<file path="src/rtl/demux_pkg.sv">
`default_nettype none
// ============================================================================
// Module  : demux_pkg
// Purpose : Shared types and defaults for the 1:N stream demultiplexer.
//           slot_state_t : per-channel slot occupancy (EMPTY / FULL)
//           DEMUX_*      : default data width, channel count, counter width
// Rev     : 1.0  initial release
// ============================================================================
package demux_pkg;

    localparam int DEMUX_DATA_W_DEF = 4;
    localparam int DEMUX_N_OUT_DEF  = 4;
    localparam int DEMUX_CNT_W      = 16;

    typedef enum logic [0:0] {
        SLOT_EMPTY = 1'b0,
        SLOT_FULL  = 1'b1
    } slot_state_t;

endpackage : demux_pkg
`default_nettype wire

</file>
<file path="src/rtl/demux_slot.sv">
`default_nettype none
// ============================================================================
// Module  : demux_slot
// Purpose : One-entry registered output slot with valid/ready drain.
//           A load while the slot drains replaces the word with no bubble.
//           Optional (DEMUX_1N_CNT_EN) 16-bit wrapping drain counter.
// Ports   : clk, rst        clock, synchronous active-high reset
//           load, load_data write a new word into the slot
//           drain_ready     consumer ready
//           valid, data     slot full flag and stored word
//           cnt             drain count (only with DEMUX_1N_CNT_EN)
// Rev     : 1.0  initial release
// ============================================================================
module demux_slot
    import demux_pkg::*;
#(
    parameter int DATA_W = DEMUX_DATA_W_DEF
) (
    input  logic                   clk,
    input  logic                   rst,
    input  logic                   load,
    input  logic [DATA_W-1:0]      load_data,
    input  logic                   drain_ready,
    output logic                   valid,
    output logic [DATA_W-1:0]      data
`ifdef DEMUX_1N_CNT_EN
    ,
    output logic [DEMUX_CNT_W-1:0] cnt
`endif
);

    slot_state_t       r_state;
    slot_state_t       w_state_nxt;
    logic [DATA_W-1:0] r_data;
    logic              w_drain;

    // State register
    always_ff @(posedge clk) begin
        if (rst) begin
            r_state <= SLOT_EMPTY;
        end else begin
            r_state <= w_state_nxt;
        end
    end

    // Next-state logic: a load always leaves the slot full, even if it drains
    always_comb begin
        w_state_nxt = r_state;
        case (r_state)
            SLOT_EMPTY: if (load)             w_state_nxt = SLOT_FULL;
            SLOT_FULL:  if (w_drain && !load) w_state_nxt = SLOT_EMPTY;
            default:                          w_state_nxt = SLOT_EMPTY;
        endcase
    end

    // Output logic
    always_comb begin
        valid = (r_state == SLOT_FULL);
    end

    assign w_drain = valid & drain_ready;

    // Data is only written on load, so it stays stable while stalled
    always_ff @(posedge clk) begin
        if (rst) begin
            r_data <= '0;
        end else if (load) begin
            r_data <= load_data;
        end
    end

    assign data = r_data;

`ifdef DEMUX_1N_CNT_EN
    logic [DEMUX_CNT_W-1:0] r_cnt;

    always_ff @(posedge clk) begin
        if (rst) begin
            r_cnt <= '0;
        end else if (w_drain) begin
            r_cnt <= r_cnt + DEMUX_CNT_W'(1);
        end
    end

    assign cnt = r_cnt;
`endif

endmodule : demux_slot
`default_nettype wire

</file>
<file path="src/rtl/demux_1n_stream.sv">
`default_nettype none
// ============================================================================
// Module  : demux_1n_stream
// Purpose : Parametrised 1:N stream demultiplexer. Each accepted input word
//           is routed to the channel named by in_sel and held in that
//           channel's one-entry slot. A stalled channel only blocks words
//           addressed to it. Words with an out-of-range select are dropped
//           and flagged with a one-cycle sel_err pulse.
// Config  : DEMUX_1N_CNT_EN adds per-channel drain counters (cnt_out) and a
//           sel_err event counter (err_cnt), all 16-bit and wrapping.
// Ports   : clk, rst              clock, synchronous active-high reset
//           in_valid/in_ready     producer handshake
//           in_data, in_sel       producer word and destination channel
//           out_valid/out_ready   per-channel handshake (N_OUT bits)
//           out_data              channel k at [k*DATA_W +: DATA_W]
//           sel_err               dropped-word pulse
//           cnt_out, err_cnt      counters (only with DEMUX_1N_CNT_EN)
// Rev     : 1.0  initial release
// ============================================================================
module demux_1n_stream
    import demux_pkg::*;
#(
    parameter int DATA_W = DEMUX_DATA_W_DEF,
    parameter int N_OUT  = DEMUX_N_OUT_DEF,
    parameter int SEL_W  = $clog2(N_OUT)
) (
    input  logic                         clk,
    input  logic                         rst,
    input  logic                         in_valid,
    output logic                         in_ready,
    input  logic [DATA_W-1:0]            in_data,
    input  logic [SEL_W-1:0]             in_sel,
    output logic [N_OUT-1:0]             out_valid,
    input  logic [N_OUT-1:0]             out_ready,
    output logic [N_OUT*DATA_W-1:0]      out_data,
    output logic                         sel_err
`ifdef DEMUX_1N_CNT_EN
    ,
    output logic [N_OUT*DEMUX_CNT_W-1:0] cnt_out,
    output logic [DEMUX_CNT_W-1:0]       err_cnt
`endif
);

    localparam int c_SEL_SPAN = 1 << SEL_W;

    logic [c_SEL_SPAN-1:0] w_valid_pad;
    logic [c_SEL_SPAN-1:0] w_ready_pad;
    logic                  w_sel_ok;
    logic                  w_xfer;
    logic                  w_drop;
    logic                  r_sel_err;

    // Pad the per-channel flags to the full select range so in_sel can index
    // them directly; unused codes read as empty.
    for (genvar i = 0; i < c_SEL_SPAN; i++) begin : g_pad
        if (i < N_OUT) begin : g_pad_hit
            assign w_valid_pad[i] = out_valid[i];
            assign w_ready_pad[i] = out_ready[i];
        end else begin : g_pad_miss
            assign w_valid_pad[i] = 1'b0;
            assign w_ready_pad[i] = 1'b0;
        end
    end

    // Every select code is a real channel when N_OUT is a power of two
    if (N_OUT == c_SEL_SPAN) begin : g_sel_full
        assign w_sel_ok = 1'b1;
    end else begin : g_sel_part
        assign w_sel_ok = (in_sel < SEL_W'(N_OUT));
    end

    // Out-of-range words are always accepted so they can be dropped
    assign in_ready = !rst && (!w_sel_ok || !w_valid_pad[in_sel] || w_ready_pad[in_sel]);
    assign w_xfer   = in_valid & in_ready;
    assign w_drop   = w_xfer & !w_sel_ok;

    for (genvar k = 0; k < N_OUT; k++) begin : g_slot
        logic w_load;
        assign w_load = w_xfer && w_sel_ok && (in_sel == SEL_W'(k));

        demux_slot #(
            .DATA_W      (DATA_W)
        ) u_slot (
            .clk         (clk),
            .rst         (rst),
            .load        (w_load),
            .load_data   (in_data),
            .drain_ready (out_ready[k]),
            .valid       (out_valid[k]),
            .data        (out_data[k*DATA_W +: DATA_W])
`ifdef DEMUX_1N_CNT_EN
            ,
            .cnt         (cnt_out[k*DEMUX_CNT_W +: DEMUX_CNT_W])
`endif
        );
    end

    always_ff @(posedge clk) begin
        if (rst) begin
            r_sel_err <= 1'b0;
        end else begin
            r_sel_err <= w_drop;
        end
    end

    assign sel_err = r_sel_err;

`ifdef DEMUX_1N_CNT_EN
    logic [DEMUX_CNT_W-1:0] r_err_cnt;

    // Counts in step with the sel_err pulse being set
    always_ff @(posedge clk) begin
        if (rst) begin
            r_err_cnt <= '0;
        end else if (w_drop) begin
            r_err_cnt <= r_err_cnt + DEMUX_CNT_W'(1);
        end
    end

    assign err_cnt = r_err_cnt;
`endif

endmodule : demux_1n_stream
`default_nettype wire
</file>
<file path="config.mk">
export PLATFORM = ihp-sg13g2
export DESIGN_NAME = demux_1n_stream
export DESIGN_NICKNAME = d
export VERILOG_FILES = /design/src/rtl/demux_pkg.sv /design/src/rtl/demux_slot.sv /design/src/rtl/demux_1n_stream.sv
export SDC_FILE = /design/constraint.sdc
export NUM_CORES = 1
export LEC_CHECK = 0
export BUFFER_PORTS_ARGS = -buffer_cell sg13g2_buf_2
export CAP_MARGIN = 25
export CORE_AREA = 20 20 83 86
export DETAILED_ROUTE_END_ITERATION = 10
export DIE_AREA = 0 0 103 106
export PLACE_DENSITY = 0.78
export SLEW_MARGIN = 25
export SYNTH_ARGS = -nofsm -noshare
export SYNTH_HDL_FRONTEND = slang
export SYNTH_HIERARCHICAL = 1
export SYNTH_SLANG_ARGS = --single-unit
</file>
<file path="constraint.sdc">
create_clock -name clk -period 1.15 [get_ports clk]
set_input_delay 0.0575 -clock clk [delete_from_list [all_inputs] [get_ports clk]]
set_output_delay 0.0575 -clock clk [all_outputs]
set_load 0.005 [all_outputs]
</file>
==> flow_summary.toml, run 1 <==
[place]
dp_hpwl_um = 2909
numPortBuffers = 33
pre_cts_slack_ns = 0.2132
gp_congestion = 0.5131

[sta]
fin_ws_ns = 0.1991
rsz0062_at_grt = "no"
clock-skew-final_ns = 0.002821
fanout_violations = 0
max_freq_ghz = 1.052
drv_slew = 0
final.period_utilization_pct = 82.69
hold_violations = 0
tightest_slew_ns = 0.1774
fin_setup_tns_ns = 0
slew_headroom_pct = 92.92
period_needed_ns = 0.9509
setup_viol = 0

[setup_path]
critPathLaunchType = "register"
max_stage_delay_ns = 0.20
crit_slowest_cell = "dfrbpq_1"
critPathMaxFanout = 8
worst_setup_path_end_kind = "register"
path_cells = "nor2b_1 -> nor4_1 -> buf_1 -> nand2b_1 -> a21oi_1"
critPathKind = "register to register"
crit_family = "simple AND/OR/NAND/NOR gates"
critical_path_buf_inv_count = 1
cp.required_ns = 1.22
crit_arrival_ns = 1.02

[cts]
cts_setup_buffers = 0
cts_hold_buf = 0
numCtsBuffers = 5
htreeDepth = 2
cts_buffer_depth = 2
cts_tree = "built"
clock_latency_ns = 0.19
cts-resized-gates = 0
clkSinkCount = 20
clkTransAtPathRegs_ns = 0.06
clockRootBuffer = "buf_2"

[cells_and_area]
diodes = 0
layout-drive-gt1-share_pct = 23.78
area_delta_synth_final_pct = 29.64
nNetsFinal = 179

[route]
dr.pass1.iters = 4
dr_wl_metal3_um = 1538
metal2_length_um = 1946
ant_nets = 0
drt-initial-drc-count = 44
metal4_length_um = 59
route.detailed.drc = 0
wl_per_cell_um = 21.61
vias = 848
via_per_inst = 5.171
wl_um = 3544

[worst_hold_path]
holdCritPathClass = "input port to register"

[run_status]
status = "finished, final reports clean"

[pwr]
powerDensity_nw_per_um2 = 576.2
p_leak_nw = 104.6
vdd_drop_max_v = 0.003199

[global_routing]
antenna_found_initial = 0
grt_util_all_layers_pct = 4.797
grt_pass1_wl_um = 5428
grt_remaining_overflow = 0
grt_pass1_vias = 842
grt_max_degree = 9

[yosys]
synth_area_um2 = 1702
yosysTopAreaCellShare_pct = 57.57
synth.largest_area_cell = "dfrbpq_1"
ys_seq_area_share_pct = 57.57
syn_inst = 104
ys_types = 17
yosys_warnings = 7
syn_avg_cell_area_um2 = 16.36
synth-seq-cells = 20
yosys-top-cells-area = "dfrbpq_1, a21oi_1, nand2b_1"
synth_top_flop_cell = "dfrbpq_1"
netlist_top_cells_count = "a21oi_1, nand2b_1, dfrbpq_1, nand2_1, inv_1"

[floorplanning]
io_pins = 35
die_w_um = 103
die-area_um2 = 10920
start_util_pct = 45.10
num_rows = 16
n_tap_cell = 0
die_y_um = 106
core-area_um2 = 3774

[run]
cap_violations = 0
-- routing by layer --
metal / global-route usage (%) / up-vias / part of all wire (%)
Metal1: - / 453 / -
Metal2: 12.78 / 380 / 55
Metal3: 7.242 / 15 / 43
Metal4: 0 / 0 / 1.7
Metal5: 0 / - / 0
-- registers in the layout, summed over array words and instances (netlist names) --
signal / cells
g_slot.u_slot/data: 16
g_slot.u_slot/valid: 4
-- cells in the final DEF (no fill, tap or decap) --
cell and n:
a21oi_1 21, a22oi_1 1, and2_1 1, and3_1 1
buf_1 7, buf_2 38, dfrbpq_1 20, inv_1 5
nand2_1 16, nand2b_1 21, nand3b_1 2, nor2_1 1
nor2b_1 4, nor2b_2 1, nor3_1 2, nor4_1 2
tiehi 20, tielo 1
-- area by class of cell --
cell class / count / area (µm²)
tie cells: 21 / 152.4
repair buffers: 40 / 350.2
clock buffers: 5 / 45.36
fillers: 219 / 1568
multi-input cells: 73 / 651.4
flip-flops and latches: 20 / 979.8
inverters: 5 / 27.22
-- cell families (layout without fill, tap and decap cells) --
| kind of cell | Yosys count | after routing | synth area share (%) |
|---|---|---|---|
| simple gates | 51 | 51 | 26.44 |
| buf+inv | 6 | 50 | 2.026 |
| flops | 20 | 20 | 57.57 |
| compound gates | 22 | 22 | 11.83 |
| other cells | 5 | 21 | 2.132 |
-- per-stage QoR --
step	util (%)	power, mW	instance area [µm²]	instances	hold slack (ns)
detailed placement	57.26	1.058	2161	159	0.2241
global route	58.46	1.316	2206	164	0.01212
CTS	58.46	1.278	2206	164	0.01721
finish	58.46	1.271	2206	164	0.01829
floorplan	-	1.009	1818	120	0.1102
global placement	57.26	1.055	2161	159	0.2222
-- final timing paths --
kind	from	endpoint	slack (ns)	cells past startpoint
setup reg to reg	g_slot[0].u_slot/valid$_SDFF_PP0_	g_slot[0].u_slot/data[3]$_SDFFE_PP0P_	0.20	5
hold reg to reg	g_slot[0].u_slot/data[2]$_SDFFE_PP0P_	g_slot[0].u_slot/data[2]$_SDFFE_PP0P_	0.31	2
setup / recovery	g_slot[0].u_slot/valid$_SDFF_PP0_	g_slot[0].u_slot/data[3]$_SDFFE_PP0P_	0.20	5
hold / removal	rst	g_slot[0].u_slot/valid$_SDFF_PP0_	0.02	2
-- power by group --
group / internal [mW] / switching [mW]
registers: 0.952 / 0.00478
clock network: 0.0866 / 0.142
logic: 0.0394 / 0.0458
total: 1.08 / 0.193
Power figures use the tool's default switching activity.
==> inputs of run 2 (changes only) <==
--- a/config.mk
+++ b/config.mk
@@ -10,7 +10,7 @@
 export CORE_AREA = 20 20 83 86
 export DETAILED_ROUTE_END_ITERATION = 10
 export DIE_AREA = 0 0 103 106
-export PLACE_DENSITY = 0.78
+export PLACE_DENSITY = 0.81
 export SLEW_MARGIN = 25
 export SYNTH_ARGS = -nofsm -noshare
 export SYNTH_HDL_FRONTEND = slang
==> constraint.sdc (replaced) <==
create_clock -name clk -period 0.8 [get_ports clk]
set_input_delay 0.04 -clock clk [delete_from_list [all_inputs] [get_ports clk]]
set_output_delay 0.04 -clock clk [all_outputs]
set_load 0.005 [all_outputs]
==> run 2 against run 1 <==
Sequential power is 44% higher. Non-clock buffer count grew 12. The flow now finishes with violations (negative setup slack). Combinational power rose by 74%. Cell count rose by 7.3%. Die area unchanged. Flip-flop and latch count unchanged. Count of clock-buffer cells in the layout did not move. Largest power group unchanged. Global-route usage increased by 0.34 points. Clock skew is 0.00073 ns higher. First-iteration DRC count is 23% lower.
==> flow_summary.toml, run 2 (synthesis gave the netlist of run 1 again) <==
[route]
wl_um = 3772
metal2_length_um = 1928
metal4_length_um = 73
dr_wl_metal3_um = 1770
dr.pass1.iters = 4
vias = 859
drt-initial-drc-count = 34
ant_nets = 0
wl_per_cell_um = 21.43
via_per_inst = 4.881
route.detailed.drc = 0

[pwr]
vdd_drop_max_v = 0.006355
powerDensity_nw_per_um2 = 760.1
power_mw = 1.856
p_leak_nw = 93.96

[sta]
holdWs_ns = 0.04655
rsz0062_at_grt = "yes"
period_needed_ns = 0.8283
tightest_slew_ns = 0.1792
clock-skew-final_ns = 0.003555
hold_violations = 0
drv_slew = 0
fin_setup_tns_ns = -0.1707
setup_viol = 9
fin_ws_ns = -0.02829
fanout_violations = 0
max_freq_ghz = 1.207
final.period_utilization_pct = 103.5
slew_headroom_pct = 92.85

[global_routing]
grt_pass1_wl_um = 5968
grt_max_degree = 9
antenna_found_initial = 0
grt_util_all_layers_pct = 5.134
grt_pass1_vias = 967
grt_remaining_overflow = 0

[setup_path]
critPathLaunchType = "register"
worst_setup_path_end_kind = "output pin"
max_stage_delay_ns = 0.19
crit_slowest_cell = "dfrbpq_1"
critical_path_buf_inv_count = 2
crit_arrival_ns = 0.79
crit_family = "simple AND/OR/NAND/NOR gates"
critPathMaxFanout = 2
cp.required_ns = 0.76
path_cells = "nor2b_2 -> buf_1 -> a22oi_1 -> and3_1 -> buf_2"
critPathKind = "register to output pin"

[cells_and_area]
multi_input_area_um2 = 751.2
layout-drive-gt1-share_pct = 36.36
largest_reg_flops = 16
layout_common_cells = "buf_2, nand2b_1, tiehi"
final_common_cell = "buf_2"
nNetsFinal = 191
fillerInstances = 205
area_delta_synth_final_pct = 43.50
final_util_pct = 64.71
diodes = 0
regArea_um2 = 981.6

[floorplanning]
core-area_um2 = 3774
n_tap_cell = 0
die_y_um = 106
num_rows = 16
die-area_um2 = 10920
die_w_um = 103
start_util_pct = 45.10
io_pins = 35

[place]
numPortBuffers = 33
gp_congestion = 0.5238
dp_hpwl_um = 2939

[cts]
cts_tree = "built"
numCtsBuffers = 5
cts_hold_buf = 0
clkSinkCount = 20
clockRootBuffer = "buf_2"
cts_buffer_depth = 2
htreeDepth = 2
clock_latency_ns = 0.19
clkTransAtPathRegs_ns = 0.06

[run_status]
status = "complete, but fails checks"
violations = "negative setup slack"

[worst_hold_path]
holdCritPathClass = "input port to register"

[run]
cap_violations = 0
## run 2: cell types whose count changed in the layout (fill, tap and decap cells not counted), moves of 2 or more
cell / change
nand2_1: -10
nand2_2: +10
buf_1: +8
a21oi_1: -3
a21oi_2: +3
nor2b_1: -3
nor2b_2: +3
buf_4: +2
buf_8: +2
nor3_1: -2
nor3_2: +2
nor4_1: -2
nor4_2: +2
## run 2: where the power goes
part | internal [mW] | switching (mW)
combinational | 0.0700 | 0.0775
clock | 0.125 | 0.209
sequential | 1.37 | 0.00636
total | 1.56 | 0.293
## run 2: what timing repair did
action,4_1_cts,5_1_grt
setup endpoints to repair,16,18
pin swaps,5,7
resized for setup,10,11
hold endpoints to repair,0,0
gates cloned,0,0
setup buffers,3,2
## run 2: path summary, 6_finish.rpt
| kind | startpoint | cells after the start | endpoint | slack [ns] |
|---|---|---|---|---|
| setup / recovery | g_slot[0].u_slot/valid$_SDFF_PP0_ | 5 | in_ready | -0.03 |
| hold / removal | in_data[2] | 3 | g_slot[0].u_slot/data[2]$_SDFFE_PP0P_ | 0.05 |
| setup reg to reg | g_slot[1].u_slot/valid$_SDFF_PP0_ | 5 | g_slot[1].u_slot/data[3]$_SDFFE_PP0P_ | -0.02 |
| hold reg to reg | g_slot[3].u_slot/data[0]$_SDFFE_PP0P_ | 2 | g_slot[3].u_slot/data[0]$_SDFFE_PP0P_ | 0.31 |
## run 2: metrics by stage
| step | worst slack [ns] | area (µm²) | instances |
|---|---|---|---|
| 6_report | -0.02829 | 2442 | 176 |
| 5_1_grt | -0.1047 | 2442 | 176 |
| 4_1_cts | -0.04313 | 2361 | 174 |
| 3_5_place_dp | -0.03105 | 2255 | 166 |
| 3_3_place_gp | 0.002494 | 2255 | 166 |
| 2_1_floorplan | 0.004516 | 1854 | 120 |
## run 2: worst reg2reg max path, stage by stage (launching register included)
cell      delay [ns]
dfrbpq_1        0.19
nor2b_2         0.09
nor4_2          0.12
buf_4           0.17
nand2_2         0.05
a21oi_1         0.08
## run 2: per-layer routing
layer	vias to the layer above	share of wire [%]	track usage (%)
Metal1	477	-	-
Metal2	369	51	12.60
Metal3	13	47	8.525
Metal4	0	1.9	0
Metal5	-	0	0
## run 2: area by class of cell
cell class / instances / share of cell area (%)
tie: 21 / 6.241
inverter: 5 / 1.114
multi-input combinational: 73 / 30.76
sequential: 20 / 40.19
clock buffer: 5 / 1.857
timing repair buffer: 52 / 19.84
==> inputs of run 3 (changes only) <==
--- a/config.mk
+++ b/config.mk
@@ -10,7 +10,7 @@
 export CORE_AREA = 20 20 83 86
 export DETAILED_ROUTE_END_ITERATION = 10
 export DIE_AREA = 0 0 103 106
-export PLACE_DENSITY = 0.81
+export PLACE_DENSITY = 0.79
 export SLEW_MARGIN = 25
 export SYNTH_ARGS = -nofsm -noshare
 export SYNTH_HDL_FRONTEND = slang
==> run 3 against run 2 <==
The flow still finishes with violations (negative setup slack). Worst hold slack better by 0.0041 ns. Sequential share of layout area is 0.15 points lower. Register-to-register slack worse by 0.02 ns. Critical path depth did not move. Core utilization grew 0.24 points. Fmax decreased by 4.0%. Clock power hardly changed. Combinational power is essentially flat. Count of clock-buffer cells in the layout stayed put.
==> flow_summary.toml, run 3 (synthesis gave the netlist of run 1 again) <==
[cts]
numCtsBuffers = 5
clkSinkCount = 20
cts_hold_buf = 0
cts_tree = "built"
clkTransAtPathRegs_ns = 0.06
clock_latency_ns = 0.19
cts_buffer_depth = 2
htreeDepth = 2
clockRootBuffer = "buf_2"

[sta]
setup_viol = 8
holdWs_ns = 0.05069
clock-skew-final_ns = 0.003245
tightest_slew_ns = 0.1823
period_needed_ns = 0.8628
drv_slew = 0
slew_headroom_pct = 92.73
max_freq_ghz = 1.159
rsz0062_at_grt = "yes"
final.period_utilization_pct = 107.8
fin_ws_ns = -0.06275
fin_setup_tns_ns = -0.2012
fanout_violations = 0
hold_violations = 0

[floorplanning]
n_tap_cell = 0
core-area_um2 = 3774
die-area_um2 = 10920
die_y_um = 106
start_util_pct = 45.10
io_pins = 35
die_w_um = 103
num_rows = 16

[global_routing]
grt_max_degree = 9
antenna_found_initial = 0
grt_pass1_vias = 899
grt_util_all_layers_pct = 4.845
grt_pass1_wl_um = 5652
grt_remaining_overflow = 0

[setup_path]
timing.rr.start = "g_slot[0].u_slot/valid$_SDFF_PP0_"
worstRegToRegCells = 5
critical_path_buf_inv_count = 2
path_cells = "nor2b_2 -> buf_1 -> a22oi_1 -> and3_1 -> buf_2"
max_stage_delay_ns = 0.19
critPathLaunchType = "register"
crit_slowest_cell = "dfrbpq_1"
crit_arrival_ns = 0.82
critPathMaxFanout = 2
crit_family = "simple AND/OR/NAND/NOR gates"
cp.required_ns = 0.76
worst_setup_path_end_kind = "output pin"
critPathKind = "register to output pin"
rrSetupSlack_ns = -0.04
timing.rr.end = "g_slot[0].u_slot/data[0]$_SDFFE_PP0P_"

[cells_and_area]
multi_input_area_um2 = 774.7
largest_reg_flops = 16
fillerInstances = 210
diodes = 0
final_common_cell = "buf_2"
area_delta_synth_final_pct = 44.03
nNetsFinal = 187
layout_common_cells = "buf_2, nand2b_1, tiehi"
layout-drive-gt1-share_pct = 40.12
postLayoutCellArea_um2 = 2451
regArea_um2 = 981.6

[place]
gp_congestion = 0.5250
place_area_um2 = 2255
dp_hpwl_um = 2896
numPortBuffers = 33

[pwr]
vdd_drop_max_v = 0.007960
p_leak_nw = 92.62
powerDensity_nw_per_um2 = 759.5

[route]
metal2_length_um = 1827
vias = 848
dr_wl_metal3_um = 1858
metal4_length_um = 52
via_per_inst = 4.930
ant_nets = 0
wl_um = 3738
route.detailed.drc = 0
dr.pass1.iters = 4
wl_per_cell_um = 21.73
drt-initial-drc-count = 34

[worst_hold_path]
whs_endpoint = "g_slot[1].u_slot/data[2]$_SDFFE_PP0P_"
holdCritPathClass = "input port to register"
min_path_cells = 3
holdCritStartpoint = "in_data[2]"

[run]
cap_violations = 0

[run_status]
violations = "negative setup slack"
status = "complete, but fails checks"
run 3: worst min-delay path, delay by kind of cell:
| kind | cells | cell delay (ns) |
|---|---|---|
| and+or+nand+nor | 1 | 0.04 |
| buffers and inverters | 1 | 0.08 |
| AOI/OAI and AO/OA | 1 | 0.04 |
run 3: area by class of cell:
class	instances	area share [%]
Timing Repair Buffer	48	18.95
Multi-Input combinational cell	73	31.61
Clock buffer	5	1.850
Tie cell	21	6.218
Sequential cell	20	40.04
Inverter	5	1.332
run 3: worst max-delay path by stage:
stage / from / slack (ns) / endpoint / depth (start not counted)
6_report: g_slot[0].u_slot/valid$_SDFF_PP0_ / -0.06 / in_ready / 5
5_1_grt: g_slot[0].u_slot/valid$_SDFF_PP0_ / -0.12 / in_ready / 5
4_1_cts: g_slot[0].u_slot/valid$_SDFF_PP0_ / -0.06 / in_ready / 5
3_5_place_dp: in_sel[1] / -0.01 / g_slot[2].u_slot/data[0]$_SDFFE_PP0P_ / 6
3_3_place_gp: in_sel[1] / 0.001 / g_slot[2].u_slot/data[3]$_SDFFE_PP0P_ / 6
2_1_floorplan: g_slot[1].u_slot/valid$_SDFF_PP0_ / 0.005 / g_slot[1].u_slot/data[2]$_SDFFE_PP0P_ / 4
run 3: per-stage QoR:
| stage | power [mW] | worst slack [ns] | instances | utilization [%] |
|---|---|---|---|---|
| 6_report | 1.862 | -0.06275 | 172 | 64.95 |
| 2_1_floorplan | 1.452 | 0.004516 | 120 | - |
| 3_5_place_dp | 1.528 | -0.01480 | 166 | 59.76 |
| 5_1_grt | 1.921 | -0.1216 | 172 | 64.95 |
| 3_3_place_gp | 1.524 | 0.001492 | 166 | 59.76 |
| 4_1_cts | 1.845 | -0.05782 | 171 | 61.25 |
run 3: routing by layer:
layer / global-route usage [%] / part of all wire (%) / vias to the layer above
Metal1: - / - / 471
Metal2: 11.45 / 49 / 371
Metal3: 8.361 / 50 / 6
Metal4: 0 / 1.4 / 0
Metal5: 0 / 0 / -
run 3: repair_timing:
action                     4_1_cts  5_1_grt
hold endpoints to repair         0        0
setup buffers                    0        1
resized for setup                3       26
setup endpoints to repair       15       18
pin swaps                        3       11
run 3: power by group:
group	switching [mW]	internal, mW
clock network	0.212	0.125
logic	0.0796	0.0708
registers	0.00626	1.37
total	0.297	1.56
